$ cat src/rtl/uart_pkg.sv
// Shared UART definitions: FSM state encoding, default timing and frame shape.
// Intended for reuse by both the transmitter and a future receiver.
package uart_pkg;

  typedef enum logic [1:0] {
    IDLE  = 2'd0,
    START = 2'd1,
    DATA  = 2'd2,
    STOP  = 2'd3
  } uart_state_e;

  localparam int UART_CLKS_PER_BIT_DEFAULT = 434;
  localparam int UART_FRAME_BITS           = 10;
  localparam int UART_DATA_BITS            = 8;

  function automatic int uartFrameCycles(input int clksPerBit);
    return UART_FRAME_BITS * clksPerBit;
  endfunction

endpackage

$ cat src/rtl/uart_fifo.sv
// Synchronous first-word-fall-through FIFO buffering bytes for the transmitter.
// A push while full is ignored even if a pop happens on the same edge.
module uart_fifo #(
  parameter int WIDTH = 8,
  parameter int AW    = 4
) (
  input  logic             clk,
  input  logic             rst_n,
  input  logic             push_i,
  input  logic             pop_i,
  input  logic [WIDTH-1:0] din_i,
  output logic [WIDTH-1:0] dout_o,
  output logic             full_o,
  output logic             empty_o
);

  localparam int DEPTH = 1 << AW;

  logic [WIDTH-1:0] mem_q [DEPTH];
  logic [AW-1:0]    wptr_q, wptr_d;
  logic [AW-1:0]    rptr_q, rptr_d;
  logic [AW:0]      count_q, count_d;
  logic             pushOk;
  logic             popOk;

  assign full_o  = (count_q == DEPTH[AW:0]);
  assign empty_o = (count_q == '0);
  assign pushOk  = push_i & ~full_o;
  assign popOk   = pop_i & ~empty_o;
  assign dout_o  = mem_q[rptr_q];

  always_comb begin
    wptr_d  = wptr_q;
    rptr_d  = rptr_q;
    count_d = count_q;
    if (pushOk) begin
      wptr_d = wptr_q + 1'b1;
    end
    if (popOk) begin
      rptr_d = rptr_q + 1'b1;
    end
    case ({pushOk, popOk})
      2'b10:   count_d = count_q + 1'b1;
      2'b01:   count_d = count_q - 1'b1;
      default: count_d = count_q;
    endcase
  end

  // Storage has no reset; only the pointers and count define validity.
  always_ff @(posedge clk) begin
    if (pushOk) begin
      mem_q[wptr_q] <= din_i;
    end
  end

  always_ff @(posedge clk or negedge rst_n) begin
    if (!rst_n) begin
      wptr_q  <= '0;
      rptr_q  <= '0;
      count_q <= '0;
    end else begin
      wptr_q  <= wptr_d;
      rptr_q  <= rptr_d;
      count_q <= count_d;
    end
  end

endmodule

$ cat src/rtl/uart_tx.sv
// 8N1 UART transmitter: FIFO-buffered bytes shifted out LSB-first on an idle-high line.
// The STOP state pops the next byte directly into START so queued frames have no gap.
module uart_tx
  import uart_pkg::*;
#(
  parameter int CLKS_PER_BIT = UART_CLKS_PER_BIT_DEFAULT,
  parameter int FIFO_AW      = 4
) (
  input  logic       clk,
  input  logic       rst_n,
  input  logic       wen,
  input  logic [7:0] wdata,
  output logic       tx,
  output logic       busy,
  output logic       full,
  output logic       overflow
);

  localparam int BW = (CLKS_PER_BIT > 1) ? $clog2(CLKS_PER_BIT) : 1;
  localparam logic [BW-1:0] BCNT_LAST = BW'(CLKS_PER_BIT - 1);

  uart_state_e   state_q, state_d;
  logic [BW-1:0] bcnt_q, bcnt_d;
  logic [2:0]    bidx_q, bidx_d;
  logic [7:0]    shift_q, shift_d;
  logic          tx_q, tx_d;
  logic          overflow_q;

  logic          fifoPop;
  logic [7:0]    fifoDout;
  logic          fifoFull;
  logic          fifoEmpty;
  logic          bitEnd;

  uart_fifo #(
    .WIDTH (8),
    .AW    (FIFO_AW)
  ) u_fifo (
    .clk     (clk),
    .rst_n   (rst_n),
    .push_i  (wen),
    .pop_i   (fifoPop),
    .din_i   (wdata),
    .dout_o  (fifoDout),
    .full_o  (fifoFull),
    .empty_o (fifoEmpty)
  );

  assign bitEnd = (bcnt_q == BCNT_LAST);

  always_ff @(posedge clk or negedge rst_n) begin
    if (!rst_n) begin
      state_q <= IDLE;
      bcnt_q  <= '0;
      bidx_q  <= '0;
      shift_q <= '0;
      tx_q    <= 1'b1;
    end else begin
      state_q <= state_d;
      bcnt_q  <= bcnt_d;
      bidx_q  <= bidx_d;
      shift_q <= shift_d;
      tx_q    <= tx_d;
    end
  end

  always_comb begin
    state_d = state_q;
    case (state_q)
      IDLE: begin
        if (!fifoEmpty) begin
          state_d = START;
        end
      end
      START: begin
        if (bitEnd) begin
          state_d = DATA;
        end
      end
      DATA: begin
        if (bitEnd && (bidx_q == 3'd7)) begin
          state_d = STOP;
        end
      end
      STOP: begin
        if (bitEnd) begin
          state_d = fifoEmpty ? IDLE : START;
        end
      end
      default: state_d = IDLE;
    endcase
  end

  // Datapath: tx is computed one cycle ahead so the pin comes straight from a flop.
  always_comb begin
    tx_d    = tx_q;
    bcnt_d  = bitEnd ? '0 : bcnt_q + BW'(1);
    bidx_d  = bidx_q;
    shift_d = shift_q;
    fifoPop = 1'b0;
    case (state_q)
      IDLE: begin
        bcnt_d = '0;
        tx_d   = 1'b1;
        if (!fifoEmpty) begin
          fifoPop = 1'b1;
          shift_d = fifoDout;
          tx_d    = 1'b0;
        end
      end
      START: begin
        if (bitEnd) begin
          tx_d   = shift_q[0];
          bidx_d = '0;
        end
      end
      DATA: begin
        if (bitEnd) begin
          shift_d = {1'b0, shift_q[7:1]};
          bidx_d  = bidx_q + 3'd1;
          tx_d    = (bidx_q == 3'd7) ? 1'b1 : shift_q[1];
        end
      end
      STOP: begin
        if (bitEnd && !fifoEmpty) begin
          fifoPop = 1'b1;
          shift_d = fifoDout;
          tx_d    = 1'b0;
        end
      end
      default: begin
        tx_d   = 1'b1;
        bcnt_d = '0;
      end
    endcase
  end

  always_ff @(posedge clk or negedge rst_n) begin
    if (!rst_n) begin
      overflow_q <= 1'b0;
    end else if (wen && fifoFull) begin
      overflow_q <= 1'b1;
    end
  end

  assign tx       = tx_q;
  assign busy     = (state_q != IDLE) | ~fifoEmpty;
  assign full     = fifoFull;
  assign overflow = overflow_q;

endmodule
$ cat config.mk
export PLATFORM = asap7
export DESIGN_NAME = uart_tx
export DESIGN_NICKNAME = d
export VERILOG_FILES = /design/src/rtl/uart_pkg.sv /design/src/rtl/uart_fifo.sv /design/src/rtl/uart_tx.sv
export SDC_FILE = /design/constraint.sdc
export NUM_CORES = 1
export LEC_CHECK = 0
export BUFFER_PORTS_ARGS = -buffer_cell BUFx3_ASAP7_75t_R
export CAP_MARGIN = 20
export CORE_MARGIN = 1
export CORE_UTILIZATION = 30
export CORNER = BC
export CTS_BUF_LIST = BUFx8_ASAP7_75t_R
export DETAILED_ROUTE_END_ITERATION = 7
export GPL_TIMING_DRIVEN = 0
export PLACE_DENSITY = 0.48
export SYNTH_ARGS = -nofsm -noshare
export SYNTH_HDL_FRONTEND = slang
export SYNTH_SLANG_ARGS = --single-unit
$ cat constraint.sdc
# times in ps, capacitances in fF
create_clock -name clk -period 500 [get_ports clk]
set_clock_uncertainty 20 [all_clocks]
set_input_delay 0 -clock clk [delete_from_list [all_inputs] [get_ports clk]]
set_output_delay 0 -clock clk [all_outputs]
set_load 2 [all_outputs]
* After elaboration in Yosys (flattened, before gate mapping)
Memories as Yosys holds them, arrays and structs flattened.
Index checks and enable logic that the tools add are counted.
Widths: inputs -> output; s select.
** Cells by class
- $add $sub $neg :: 6
- Reduce and logical (&&, ||, !) cells :: 14
- Eq/ne operators :: 14
- Multiplexer cells :: 27
- Bitwise operators :: 5
** Operator list (number)
- $mux 8 :: 3
- $pmux 8 s3 :: 1
- $mux 9 :: 2
- $ne 2x2->1 const B :: 6
- $mux 1 :: 10
- $pmux 5 s2 :: 1
- $add 9x1->9 const B :: 1
- $eq 9x9->1 const B :: 1
- $add 4x1->4 const B :: 2
- $mux 2 :: 4
- $pmux 2 s4 :: 1
- $reduce_and 4->1 :: 2
- $eq 2x2->1 const B :: 3
- $mux 3 :: 2
- $pmux 3 s2 :: 1
- $reduce_and 3->1 :: 2
- $reduce_bool 2->1 :: 3
- $add 5x1->5 const B :: 1
- $eq 5x5->1 const B :: 1
- $logic_not 5->1 :: 1
- $sub 5x1->5 const B :: 1
- $eq 2x1->1 const B :: 2
- $pmux 1 s4 :: 1
- $add 3x1->3 const B :: 1
- other kinds (9) :: 13
** Word-level totals
- Memories :: 1
- Memory bits (writable) :: 128
- Register bits :: 37
** Memory list
- u_fifo.mem_q :: depth 16, width 8, read ports 1, clocked after Yosys merged registers in 0, wr ports 1, RTL line uart_fifo.sv:19 : logic [WIDTH-1:0] mem_q [DEPTH];

* Longest topological paths before layout
Gate-level depths: netlist of the first run.
- Word-level depth :: 8
- Mapped depth :: 10

* Hierarchy
From an unflattened synthesis of the first run, not the netlist that was laid out.
** Unflattened totals
- Cells, all modules :: 909
- Area total of the unflattened synthesis :: 120.183 um^2
** By module, submodules not included
- uart_fifo :: times used 1, cells each 765, area each 99.931 um^2
- uart_tx :: times used 1, cells each 144, area each 20.252 um^2

* Worst setup path before layout of the first run
Ideal clock, no wire load.
- Kind :: reg-to-reg
- Start point :: register bcnt_q[7]
- End point :: register u_fifo.count_q[2]
- Path buffers :: 1
- Period minus slack after synthesis :: 284.7 ps
- Slack :: 215.3 ps
- Setup time :: 14.7 ps
- Arrival time :: 250.0 ps
- Cell stages (with the launch flop) :: 11
- Cell sequence :: DFFASRHQNx1 OR2x2 OR5x1 OAI21x1 AND3x1 BUFx6f FAx1 INVx1 AND2x2 AO21x1 XNOR2x2
** On the way
- Word-level cells in the longest chain between the ends :: 7
- Elaborated cells between the ends (all ways) :: 9
- Those cells by class :: eq/ne (3); mux (3); bitwise (1); reduce/logical (2)
** Ends and longest elaborated chain
- start: declaration :: RTL line uart_tx.sv:23 : logic [BW-1:0] bcnt_q, bcnt_d;
- start signal: assignment :: RTL line uart_tx.sv:60 : bcnt_q <= bcnt_d;
- $eq 9x9->1 (*) :: RTL line uart_tx.sv:49 : assign bitEnd = (bcnt_q == BCNT_LAST);
- $logic_and 1x1->1 (*) :: RTL line uart_tx.sv:125 : if (bitEnd && !fifoEmpty) begin
- $mux 1 (*) :: RTL line uart_tx.sv:125
- $pmux 1 s2 (*) :: RTL line uart_tx.sv:101 : case (state_q)
- $and 1x1->1 (*) :: RTL line uart_fifo.sv:29 : assign popOk = pop_i & ~empty_o;
- $eq 2x1->1 / $eq 2x2->1 (equally long branches) :: RTL line uart_fifo.sv:42 : case ({pushOk, popOk})
- $pmux 5 s2 / $reduce_bool 2->1 (equally long branches)
- end signal: assignment :: RTL line uart_fifo.sv:64 : count_q <= count_d;
- end: declaration :: RTL line uart_fifo.sv:22 : logic [AW:0] count_q, count_d;
Mark *: on every way between the ends. The rest lies on a longest branch, timed or not.
A chain may end at the register's enable or synchronous reset.

* Worst setup path in the final report of the first run
Same ends and word-level chain as after synthesis.

==> results.sh, run 1 <==
export IMPL_slew_headroom_pct=61.27
export IMPL_p_clk_share_pct=18.1
export IMPL_power_density_mw_per_mm2=16610
export IMPL_grt_ovfl_total=0
export IMPL_dieArea_um2=467.9
export IMPL_fmax_mhz=3338
export IMPL_cts_buffer_depth=2
export IMPL_arrival_ps=318
export IMPL_min_period_ps=299.6
export IMPL_portBuffers=14
export IMPL_cp_buffers_inverters=2
export IMPL_cts_tree="built"
export IMPL_drt_initial_drc_count=104
export IMPL_synthCells=871
export IMPL_tns_ps=0
export IMPL_start_kind="register"
export IMPL_critPathTopFamily="simple AND/OR/NAND/NOR gates"
export IMPL_clkLatencyLatePin_ps=52
export IMPL_grt_max_degree=38
export IMPL_dieHeight_um=21.63
export IMPL_dp_hpwl_um=2070
export IMPL_critPathLaunch="bcnt_q[7]"
export IMPL_synth_top_area_share_pct=32.29
export IMPL_hold_buffers=59
export IMPL_num_io_pins=15
export IMPL_rr_startpoint="bcnt_q[7]"
export IMPL_rows=72
export IMPL_power_w=0.002187
export IMPL_async_flop_share_pct=22.42
export IMPL_finalSetupViolations=0
export IMPL_slowest_delay_ps=50
export IMPL_synth_yosys_seq_area_share_pct=44.42
export IMPL_via_count=8165
export IMPL_crit_slowest_cell="DFFASRHQNx1"
export IMPL_p_int_w=0.001494
export IMPL_tightest_slew_ps=123.9
export IMPL_finalCritPeriodShare_pct=59.91
export IMPL_core_area_um2=381.1
export IMPL_grt_pass1_wl_um=4316
export IMPL_die_w_um=21.63
export IMPL_ctsResizeCount=0
export IMPL_utilization_pct=34.55
export IMPL_vias_per_cell=7.063
export IMPL_ys_ff_latch=165
export IMPL_diodes=0
export IMPL_grt_util_all_layers_pct=7.762
export IMPL_syn_avg_cell_area_um2=0.1327
export IMPL_end_kind="register"
export IMPL_detail_route_antenna_nets=0
export IMPL_synth_area_um2=115.6
export IMPL_maxCapViolCount=0
export IMPL_p_comb_share_pct=34.8
export IMPL_clk_pin_slew_worst_paths_ps=14
export IMPL_synth_most_common_cell="AO21x1"
export IMPL_stdcell_area_um2=131.6
export IMPL_final_cells=1156
export IMPL_initial_utilization_pct=30.34
export IMPL_drv_slew=0
export IMPL_h_tree_depth=4
export IMPL_grt_pass1_vias=7250
export IMPL_min_path_type="in2async"
export IMPL_drc=0
export IMPL_synth_distinct_cells=38
export IMPL_ys_top_cells_by_area="DFFHQNx1 32%, DFFASRHQNx1 12%, AO21x1 10%"
export IMPL_p_leak_nw=78.52
export IMPL_outcome="completed"
export IMPL_wl_per_cell_um=2.522
export IMPL_root_buffer="BUFx8"
export IMPL_wl_um=2916
export IMPL_finalWeightedCongestion=0.5820
export IMPL_yosys_top_cells_count="135 x AO21x1, 128 x DFFHQNx1, 94 x NOR2x1"
export IMPL_crit_fanout=7
export IMPL_nNetsFinal=1011
export IMPL_drive_above_1_share_pct=31.42
export IMPL_synth_flop_cell="DFFHQNx1"
export IMPL_drtPass1Iterations=4
export IMPL_path_cells="OR2x2 -> OR5x1 -> OAI21x1 -> AND3x1 -> BUFx6f -> FAx1 -> INVx1 -> AND2x2 -> AO21x1 -> XNOR2x2"
export IMPL_synth_warnings=1
export IMPL_numCtsBuffers=17
export IMPL_p_sw_share_pct=31.68
export IMPL_place_area_um2=122.6
export IMPL_vdd_ir_drop_max_v=0.003390
export IMPL_rsz0062_at_grt="no"
export IMPL_seqPwrFrac_pct=47.2
export IMPL_crit_type="reg2reg"
export IMPL_dp_cells=1065
export IMPL_synth_top_cell_by_area="DFFHQNx1"
export IMPL_required_ps=518
export IMPL_area_growth_pct=13.87
export IMPL_cts_num_sinks=165
export IMPL_cts_setup_buffers=0
export IMPL_netSwitchingPower_w=0.0006928
export IMPL_finalHoldViolCount=0
## cell usage in the layout (no fill, tap or decap), drive strengths merged
master	Yosys	routed
AOI221	1	1
OA21	43	43
OR3	20	20
OAI21	14	14
NOR3	2	2
DFFHQN	128	128
OR4	5	5
AND4	7	7
XNOR2	12	12
AOI22	4	4
OAI22	4	4
AO221	4	4
OR5	7	7
OR2	19	19
AND2	38	38
INV	60	72
AO21	136	136
AND3	22	22
AO33	2	2
XOR2	2	2
AND5	2	2
AOI21	8	8
AO32	7	7
BUF	61	153
CKINVDC	0	1
NOR2	94	94
AO22	2	2
NAND2	91	91
FA	1	1
TIEHI	1	37
DFFASRHQN	37	37
OA211	37	37
## worst min-delay path, cell delays in order
cell and delay [ps]:
BUFx2 10, BUFx2 12, BUFx2 12, BUFx3 11, BUFx2 11, BUFx2 51
## area by class of cell
| class | count | area [µm²] |
|---|---|---|
| fill | 1877 | 249.4 |
| clock buffer | 19 | 3.324 |
| sequential | 165 | 51.35 |
| buffer | 61 | 4.957 |
| multi-input combinational | 584 | 56.63 |
| clock inverter | 13 | 1.414 |
| tap | 144 | 4.199 |
| inverter | 60 | 2.624 |
| timing repair buffer | 73 | 5.526 |
| tie | 37 | 1.618 |
## state kept, by name (all words and copies together), names as in the netlist
name	flops
u_fifo.mem_q	128
bcnt_q	9
shift_q	8
u_fifo.count_q	5
u_fifo.rptr_q	4
u_fifo.wptr_q	4
bidx_q	3
state_q	2
overflow	1
tx	1
## metal layers
layer / wire, µm / part of all wire, % / vias up / track usage (%)
M2: 1345 / 46 / 4663 / 19.70
M4: 160 / 5.5 / 39 / 1.689
M7: 0 / 0 / - / 0
M6: 0 / 0 / 0 / 0
M1: - / - / 3148 / -
M3: 1373 / 47 / 315 / 14.94
M5: 37 / 1.3 / 0 / 1.538
## power by group through the flow
stage / combinational [W] / sequential, W / clock (W)
floorplan: 0.000655 / 0.00103 / 0
global placement: 0.000730 / 0.00105 / 0
global route: 0.000797 / 0.00104 / 0.000417
finish: 0.000760 / 0.00103 / 0.000395
CTS: 0.000760 / 0.00103 / 0.000401
detailed placement: 0.000731 / 0.00105 / 0
## logic make-up (layout without fill, tap and decap cells)
family,Yosys count,after routing,synth area share [%]
AND/OR/NAND/NOR,307,307,23.90
AO/OA/AOI/OAI,262,262,22.93
flip-flops,165,165,44.42
buffers and inverters,121,226,6.558
XOR/XNOR,14,14,1.980
adder cells (fa/ha/maj),1,1,0.1766
other,1,37,0.03784
## final timing paths
check	endpoint	slack, ps	depth (start not counted)
max	u_fifo.count_q[2]	200	10
min	bcnt_q[3]	8	6
max reg2reg	u_fifo.count_q[2]	200	10
min reg2reg	shift_q[5]	19	1
max in group asynchronous	tx	399	6
min in group clk	u_fifo.mem_q[7][6]	9	7
## per-stage QoR
step,setup WS [ps],hold slack [ps]
detailed placement,200.0,-5.614
global route,188.6,8.518
floorplan,215.3,-45.79
global placement,200.7,-5.730
finish,200.4,8.041
CTS,199.1,6.484
No activity file was read; power rests on OpenSTA's default activity.
==> run 2, diff against run 1 <==
==> constraint.sdc (replaced) <==
# times in ps, capacitances in fF
create_clock -name clk -period 290 [get_ports clk]
set_clock_uncertainty 20 [all_clocks]
set_input_delay 0 -clock clk [delete_from_list [all_inputs] [get_ports clk]]
set_output_delay 0 -clock clk [all_outputs]
set_load 2 [all_outputs]
==> results.sh, run 2 (synthesis results as in run 1) <==
export IMPL_outcome="completed"
export IMPL_numCtsBuffers=17
export IMPL_grt_pass1_wl_um=4322
export IMPL_clk_pin_slew_worst_paths_ps=14
export IMPL_vias_per_cell=7.104
export IMPL_ctsResizeCount=0
export IMPL_die_w_um=21.63
export IMPL_drt_initial_drc_count=121
export IMPL_rsz0062_at_grt="no"
export IMPL_dr_wl_m4_um=162
export IMPL_layout_common_cells="135 x AO21x1, 128 x DFFHQNx1, 99 x BUFx2, 94 x NOR2x1, 91 x NAND2x1"
export IMPL_h_tree_depth=4
export IMPL_dieArea_um2=467.9
export IMPL_finalWeightedCongestion=0.5820
export IMPL_tightest_slew_ps=124.1
export IMPL_diodes=0
export IMPL_wl_um=2923
export IMPL_p_int_w=0.002575
export IMPL_min_path_type="in2async"
export IMPL_nNetsFinal=1014
export IMPL_end_kind="register"
export IMPL_required_ps=315
export IMPL_slew_headroom_pct=61.20
export IMPL_drtPass1Iterations=6
export IMPL_drc=0
export IMPL_p_comb_share_pct=34.8
export IMPL_p_leak_nw=78.94
export IMPL_arrival_ps=305
export IMPL_initial_utilization_pct=30.34
export IMPL_area_growth_pct=14.10
export IMPL_path_cells="BUFx3 -> INVx1 -> BUFx2 -> BUFx2 -> OA211x2 -> OR5x1 -> AO32x1"
export IMPL_cts_tree="built"
export IMPL_start_kind="register"
export IMPL_grt_util_all_layers_pct=7.771
export IMPL_rows=72
export IMPL_grt_pass1_vias=7257
export IMPL_top_regs="u_fifo.mem_q: 128 flops, bcnt_q: 9 flops, shift_q: 8 flops"
export IMPL_fmax_mhz=3575
export IMPL_root_buffer="BUFx8"
export IMPL_wl_per_cell_um=2.522
export IMPL_crit_slowest_cell="DFFASRHQNx1"
export IMPL_seqPwrFrac_pct=47.2
export IMPL_power_density_mw_per_mm2=28580
export IMPL_dp_hpwl_um=2070
export IMPL_finalCritPeriodShare_pct=96.46
export IMPL_grt_max_degree=38
export IMPL_cts_num_sinks=165
export IMPL_via_count=8233
export IMPL_largest_reg_flops=128
export IMPL_detail_route_antenna_nets=0
export IMPL_final_cells=1159
export IMPL_finalHoldViolCount=0
export IMPL_regMostFlops="u_fifo.mem_q"
export IMPL_core_area_um2=381.1
export IMPL_crit_fanout=10
export IMPL_cp_common_cell="BUFx2"
export IMPL_maxCapViolCount=0
export IMPL_slowest_delay_ps=40
export IMPL_wl_m2_um=1344
export IMPL_netSwitchingPower_w=0.001194
export IMPL_wl_m3_um=1380
export IMPL_cts_buffer_depth=2
export IMPL_crit_type="reg2reg"
export IMPL_dieHeight_um=21.63
export IMPL_p_sw_share_pct=31.68
export IMPL_dp_cells=1065
export IMPL_p_clk_share_pct=18.1
export IMPL_tns_ps=0
export IMPL_finalSetupViolations=0
export IMPL_grt_ovfl_total=0
export IMPL_portBuffers=14
export IMPL_min_period_ps=279.7
export IMPL_final_common_cell="AO21x1"
export IMPL_drive_above_1_share_pct=31.63
export IMPL_drv_slew=0
export IMPL_vdd_ir_drop_max_v=0.005854
export IMPL_clkLatencyLatePin_ps=52
export IMPL_num_io_pins=15
[run 2: cell types whose count changed in the layout (fill, tap and decap cells not counted), sizes merged]
cell / previous run / this run
BUF: 153 / 156
[run 2: repair_timing]
item	in CTS	in global routing
hold buffers	59	0
gates cloned	0	0
setup buffers	1	2
endpoints found under the hold margin	173	0
endpoints found under the setup margin	2	1
pin swaps	1	0
[run 2: critical path, delay by kind of cell, from the launching register on]
kind	cells	cell delay, ps
DFF	1	40
AOI/OAI and AO/OA	2	55
buffers and inverters	4	113
and+or+nand+nor	1	36
[run 2: stage by stage]
| step | hold WS [ps] | worst slack (ps) | util, % | instance area [µm²] | power [W] |
|---|---|---|---|---|---|
| 2_1_floorplan | -45.79 | 5.302 | - | 117.2 | 0.002910 |
| 3_3_place_gp | -5.730 | -9.301 | 32.17 | 122.6 | 0.003069 |
| 3_5_place_dp | -5.614 | -10.04 | 32.17 | 122.6 | 0.003068 |
| 4_1_cts | 6.484 | 8.088 | 34.57 | 131.7 | 0.003784 |
| 5_1_grt | 8.518 | 5.226 | 34.62 | 131.9 | 0.003893 |
| 6_report | 8.082 | 10.28 | 34.62 | 131.9 | 0.003769 |
[run 2: final timing paths]
kind / from / to / slack [ps] / cells after the start
hold reg to reg: shift_q[5] / shift_q[5] / 19 / 1
setup reg to reg: u_fifo.rptr_q[0] / shift_q[7] / 10 / 7
min in group clk: wdata[6] / u_fifo.mem_q[7][6] / 9 / 7
setup / recovery: u_fifo.rptr_q[0] / shift_q[7] / 10 / 7
hold / removal: rst_n / bcnt_q[3] / 8 / 6
max in group asynchronous: rst_n / tx / 189 / 6
[run 2: area by class of cell]
class	count	area [µm²]
buffer	61	4.957
inverter	60	2.624
tap	144	4.199
multi-input combinational	584	56.63
clock inverter	13	1.414
sequential	165	51.35
fill	1882	249.2
clock buffer	19	3.324
timing repair buffer	76	5.788
tie	37	1.618
[run 2: power groups by stage]
stage	sequential [W]	clock (W)	combinational [W]
3_5_place_dp	0.00181	0	0.00126
5_1_grt	0.00180	0.000719	0.00137
3_3_place_gp	0.00181	0	0.00126
2_1_floorplan	0.00178	0	0.00113
4_1_cts	0.00178	0.000692	0.00131
6_report	0.00178	0.000682	0.00131
[run 2: layer usage]
metal	share of wire [%]	vias to the layer above	GRT usage, %
M7	0	-	0
M2	46	4709	19.72
M1	-	3154	-
M4	5.5	32	1.689
M5	1.2	0	1.538
M6	0	0	0
M3	47	338	14.96
==> run 3, diff against run 2 <==
--- a/config.mk
+++ b/config.mk
@@ -8,12 +8,13 @@
 export BUFFER_PORTS_ARGS = -buffer_cell BUFx3_ASAP7_75t_R
 export CAP_MARGIN = 20
 export CORE_MARGIN = 1
-export CORE_UTILIZATION = 30
+export CORE_UTILIZATION = 34
 export CORNER = BC
 export CTS_BUF_LIST = BUFx8_ASAP7_75t_R
 export DETAILED_ROUTE_END_ITERATION = 7
+export GPL_ROUTABILITY_DRIVEN = 0
 export GPL_TIMING_DRIVEN = 0
-export PLACE_DENSITY = 0.48
+export PLACE_DENSITY = 0.56
 export SYNTH_ARGS = -nofsm -noshare
 export SYNTH_HDL_FRONTEND = slang
 export SYNTH_SLANG_ARGS = --single-unit
==> results.sh, run 3 (synthesis results as in run 1) <==
export IMPL_vias_per_cell=7.133
export IMPL_utilization_pct=40.17
export IMPL_required_ps=315
export IMPL_crit_slowest_cell="DFFASRHQNx1"
export IMPL_cp_num_cells=7
export IMPL_largest_reg_flops=128
export IMPL_finalSetupViolations=0
export IMPL_vdd_ir_drop_max_v=0.006346
export IMPL_core_area_um2=332.1
export IMPL_die_w_um=20.44
export IMPL_maxCapViolCount=0
export IMPL_final_common_cell="AO21x1"
export IMPL_hold_ws_ps=3.003
export IMPL_holdPathStages=6
export IMPL_via_count=8174
export IMPL_portBuffers=14
export IMPL_place_area_um2=122.3
export IMPL_power_density_mw_per_mm2=28780
export IMPL_r2r_cells=7
export IMPL_crit_type="reg2reg"
export IMPL_area_growth_pct=15.41
export IMPL_n_fill_cell=1644
export IMPL_slowest_delay_ps=40
export IMPL_nNetsFinal=1011
export IMPL_finalHoldViolCount=0
export IMPL_end_kind="register"
export IMPL_wl_per_cell_um=2.449
export IMPL_wl_um=2807
export IMPL_fmax_mhz=3541
export IMPL_grt_util_all_layers_pct=8.296
export IMPL_clkLatencyLatePin_ps=51
export IMPL_h_tree_depth=4
export IMPL_drt_initial_drc_count=171
export IMPL_finalCritPeriodShare_pct=97.37
export IMPL_arrival_ps=307
export IMPL_power_w=0.003840
export IMPL_slew_headroom_pct=61.34
export IMPL_rsz0062_at_grt="no"
export IMPL_drv_slew=0
export IMPL_critPathTopFamily="buffers and inverters"
export IMPL_rows=67
export IMPL_grt_pass1_vias=7111
export IMPL_cp_buffers_inverters=4
export IMPL_min_path_type="in2reg"
export IMPL_drtPass1Iterations=3
export IMPL_detail_route_antenna_nets=0
export IMPL_p_leak_nw=79.20
export IMPL_dieArea_um2=417.8
export IMPL_cts_tree="built"
export IMPL_regMostFlops="u_fifo.mem_q"
export IMPL_grt_ovfl_total=0
export IMPL_cp_common_cell="BUFx2"
export IMPL_num_io_pins=15
export IMPL_layout_common_cells="135 x AO21x1, 128 x DFFHQNx1, 98 x BUFx2, 94 x NOR2x1, 91 x NAND2x1"
export IMPL_top_regs="u_fifo.mem_q: 128 flops, bcnt_q: 9 flops, shift_q: 8 flops"
export IMPL_initial_utilization_pct=34.81
export IMPL_tightest_slew_ps=123.7
export IMPL_min_period_ps=282.4
export IMPL_stdcell_area_um2=133.4
export IMPL_grt_max_degree=38
export IMPL_start_kind="register"
export IMPL_cts_num_sinks=165
export IMPL_outcome="completed"
export IMPL_drive_above_1_share_pct=31.42
export IMPL_crit_fanout=10
export IMPL_setup_ws_ps=7.628
export IMPL_drc=0
export IMPL_numCtsBuffers=17
export IMPL_dieHeight_um=20.44
export IMPL_diodes=0
export IMPL_cts_buffer_depth=2
export IMPL_grt_pass1_wl_um=4159
export IMPL_dp_hpwl_um=1958
export IMPL_root_buffer="BUFx8"
export IMPL_pre_cts_slack_ps=-10.22
export IMPL_clk_pin_slew_worst_paths_ps=16
export IMPL_path_cells="BUFx3 -> INVx1 -> BUFx2 -> BUFx2 -> OA211x2 -> OR5x1 -> AO32x1"
==> run 3: cell types whose count changed in the layout (fill, tap and decap cells not counted) <==
cell,change
CKINVDCx8,+6
BUFx8,-2
INVx5,-1
INVx3,-2
INVx2,-1
BUFx2,-1
CKINVDCx10,+3
BUFx3,-2
INVx4,-3
==> run 3: metal layers <==
layer / vias up / track usage [%] / wire length [µm]
M3: 325 / 16.06 / 1335
M6: 0 / 0 / 0
M5: 0 / 1.476 / 38
M1: 3147 / - / -
M4: 34 / 1.717 / 184
M7: - / 0 / 0
M2: 4668 / 21.18 / 1249
==> run 3: worst paths after layout <==
check                                  from                 end  slack [ps]
hold / removal                     wdata[1]  u_fifo.mem_q[4][1]           3
setup reg to reg           u_fifo.rptr_q[0]          shift_q[7]           8
hold reg to reg                  shift_q[2]          shift_q[2]          20
setup / recovery           u_fifo.rptr_q[0]          shift_q[7]           8
min in group asynchronous             rst_n           bcnt_q[3]           8
max in group asynchronous             rst_n                  tx         190
==> run 3: timing repair <==
action,CTS,global route
setup endpoints to repair,2,0
setup buffers,1,0
hold buffers,58,0
resized for setup,0,0
hold endpoints to repair,173,0
==> run 3: final cells by class <==
class / count / area, µm² / area share (%)
Buffer: 61 / 4.957 / 3.715
Multi-Input combinational cell: 584 / 56.63 / 42.44
Tap cell: 134 / 3.907 / 2.929
Clock buffer: 17 / 2.974 / 2.229
Timing Repair Buffer: 73 / 5.540 / 4.153
Clock inverter: 15 / 3.820 / 2.863
Tie cell: 37 / 1.618 / 1.213
Inverter: 60 / 2.624 / 1.967
Sequential cell: 165 / 51.35 / 38.49
==> run 3: worst min-delay path, stage by stage <==
cell and delay [ps]:
BUFx2 10, BUFx2 12, BUFx2 12, BUFx3 12, BUFx2 19, AO21x1 18
==> run 3: metrics by stage <==
step | std cells | setup TNS [ps]
floorplan | 907 | 0
global placement | 1055 | -8.063
detailed placement | 1055 | -10.75
CTS | 1146 | 0
global route | 1146 | 0
finish | 1146 | 0
==> run 3: where the power goes <==
group | internal (W) | switching [W]
logic | 0.000752 | 0.000558
clock network | 0.000326 | 0.000426
registers | 0.00150 | 0.000282
total | 0.00257 | 0.00127
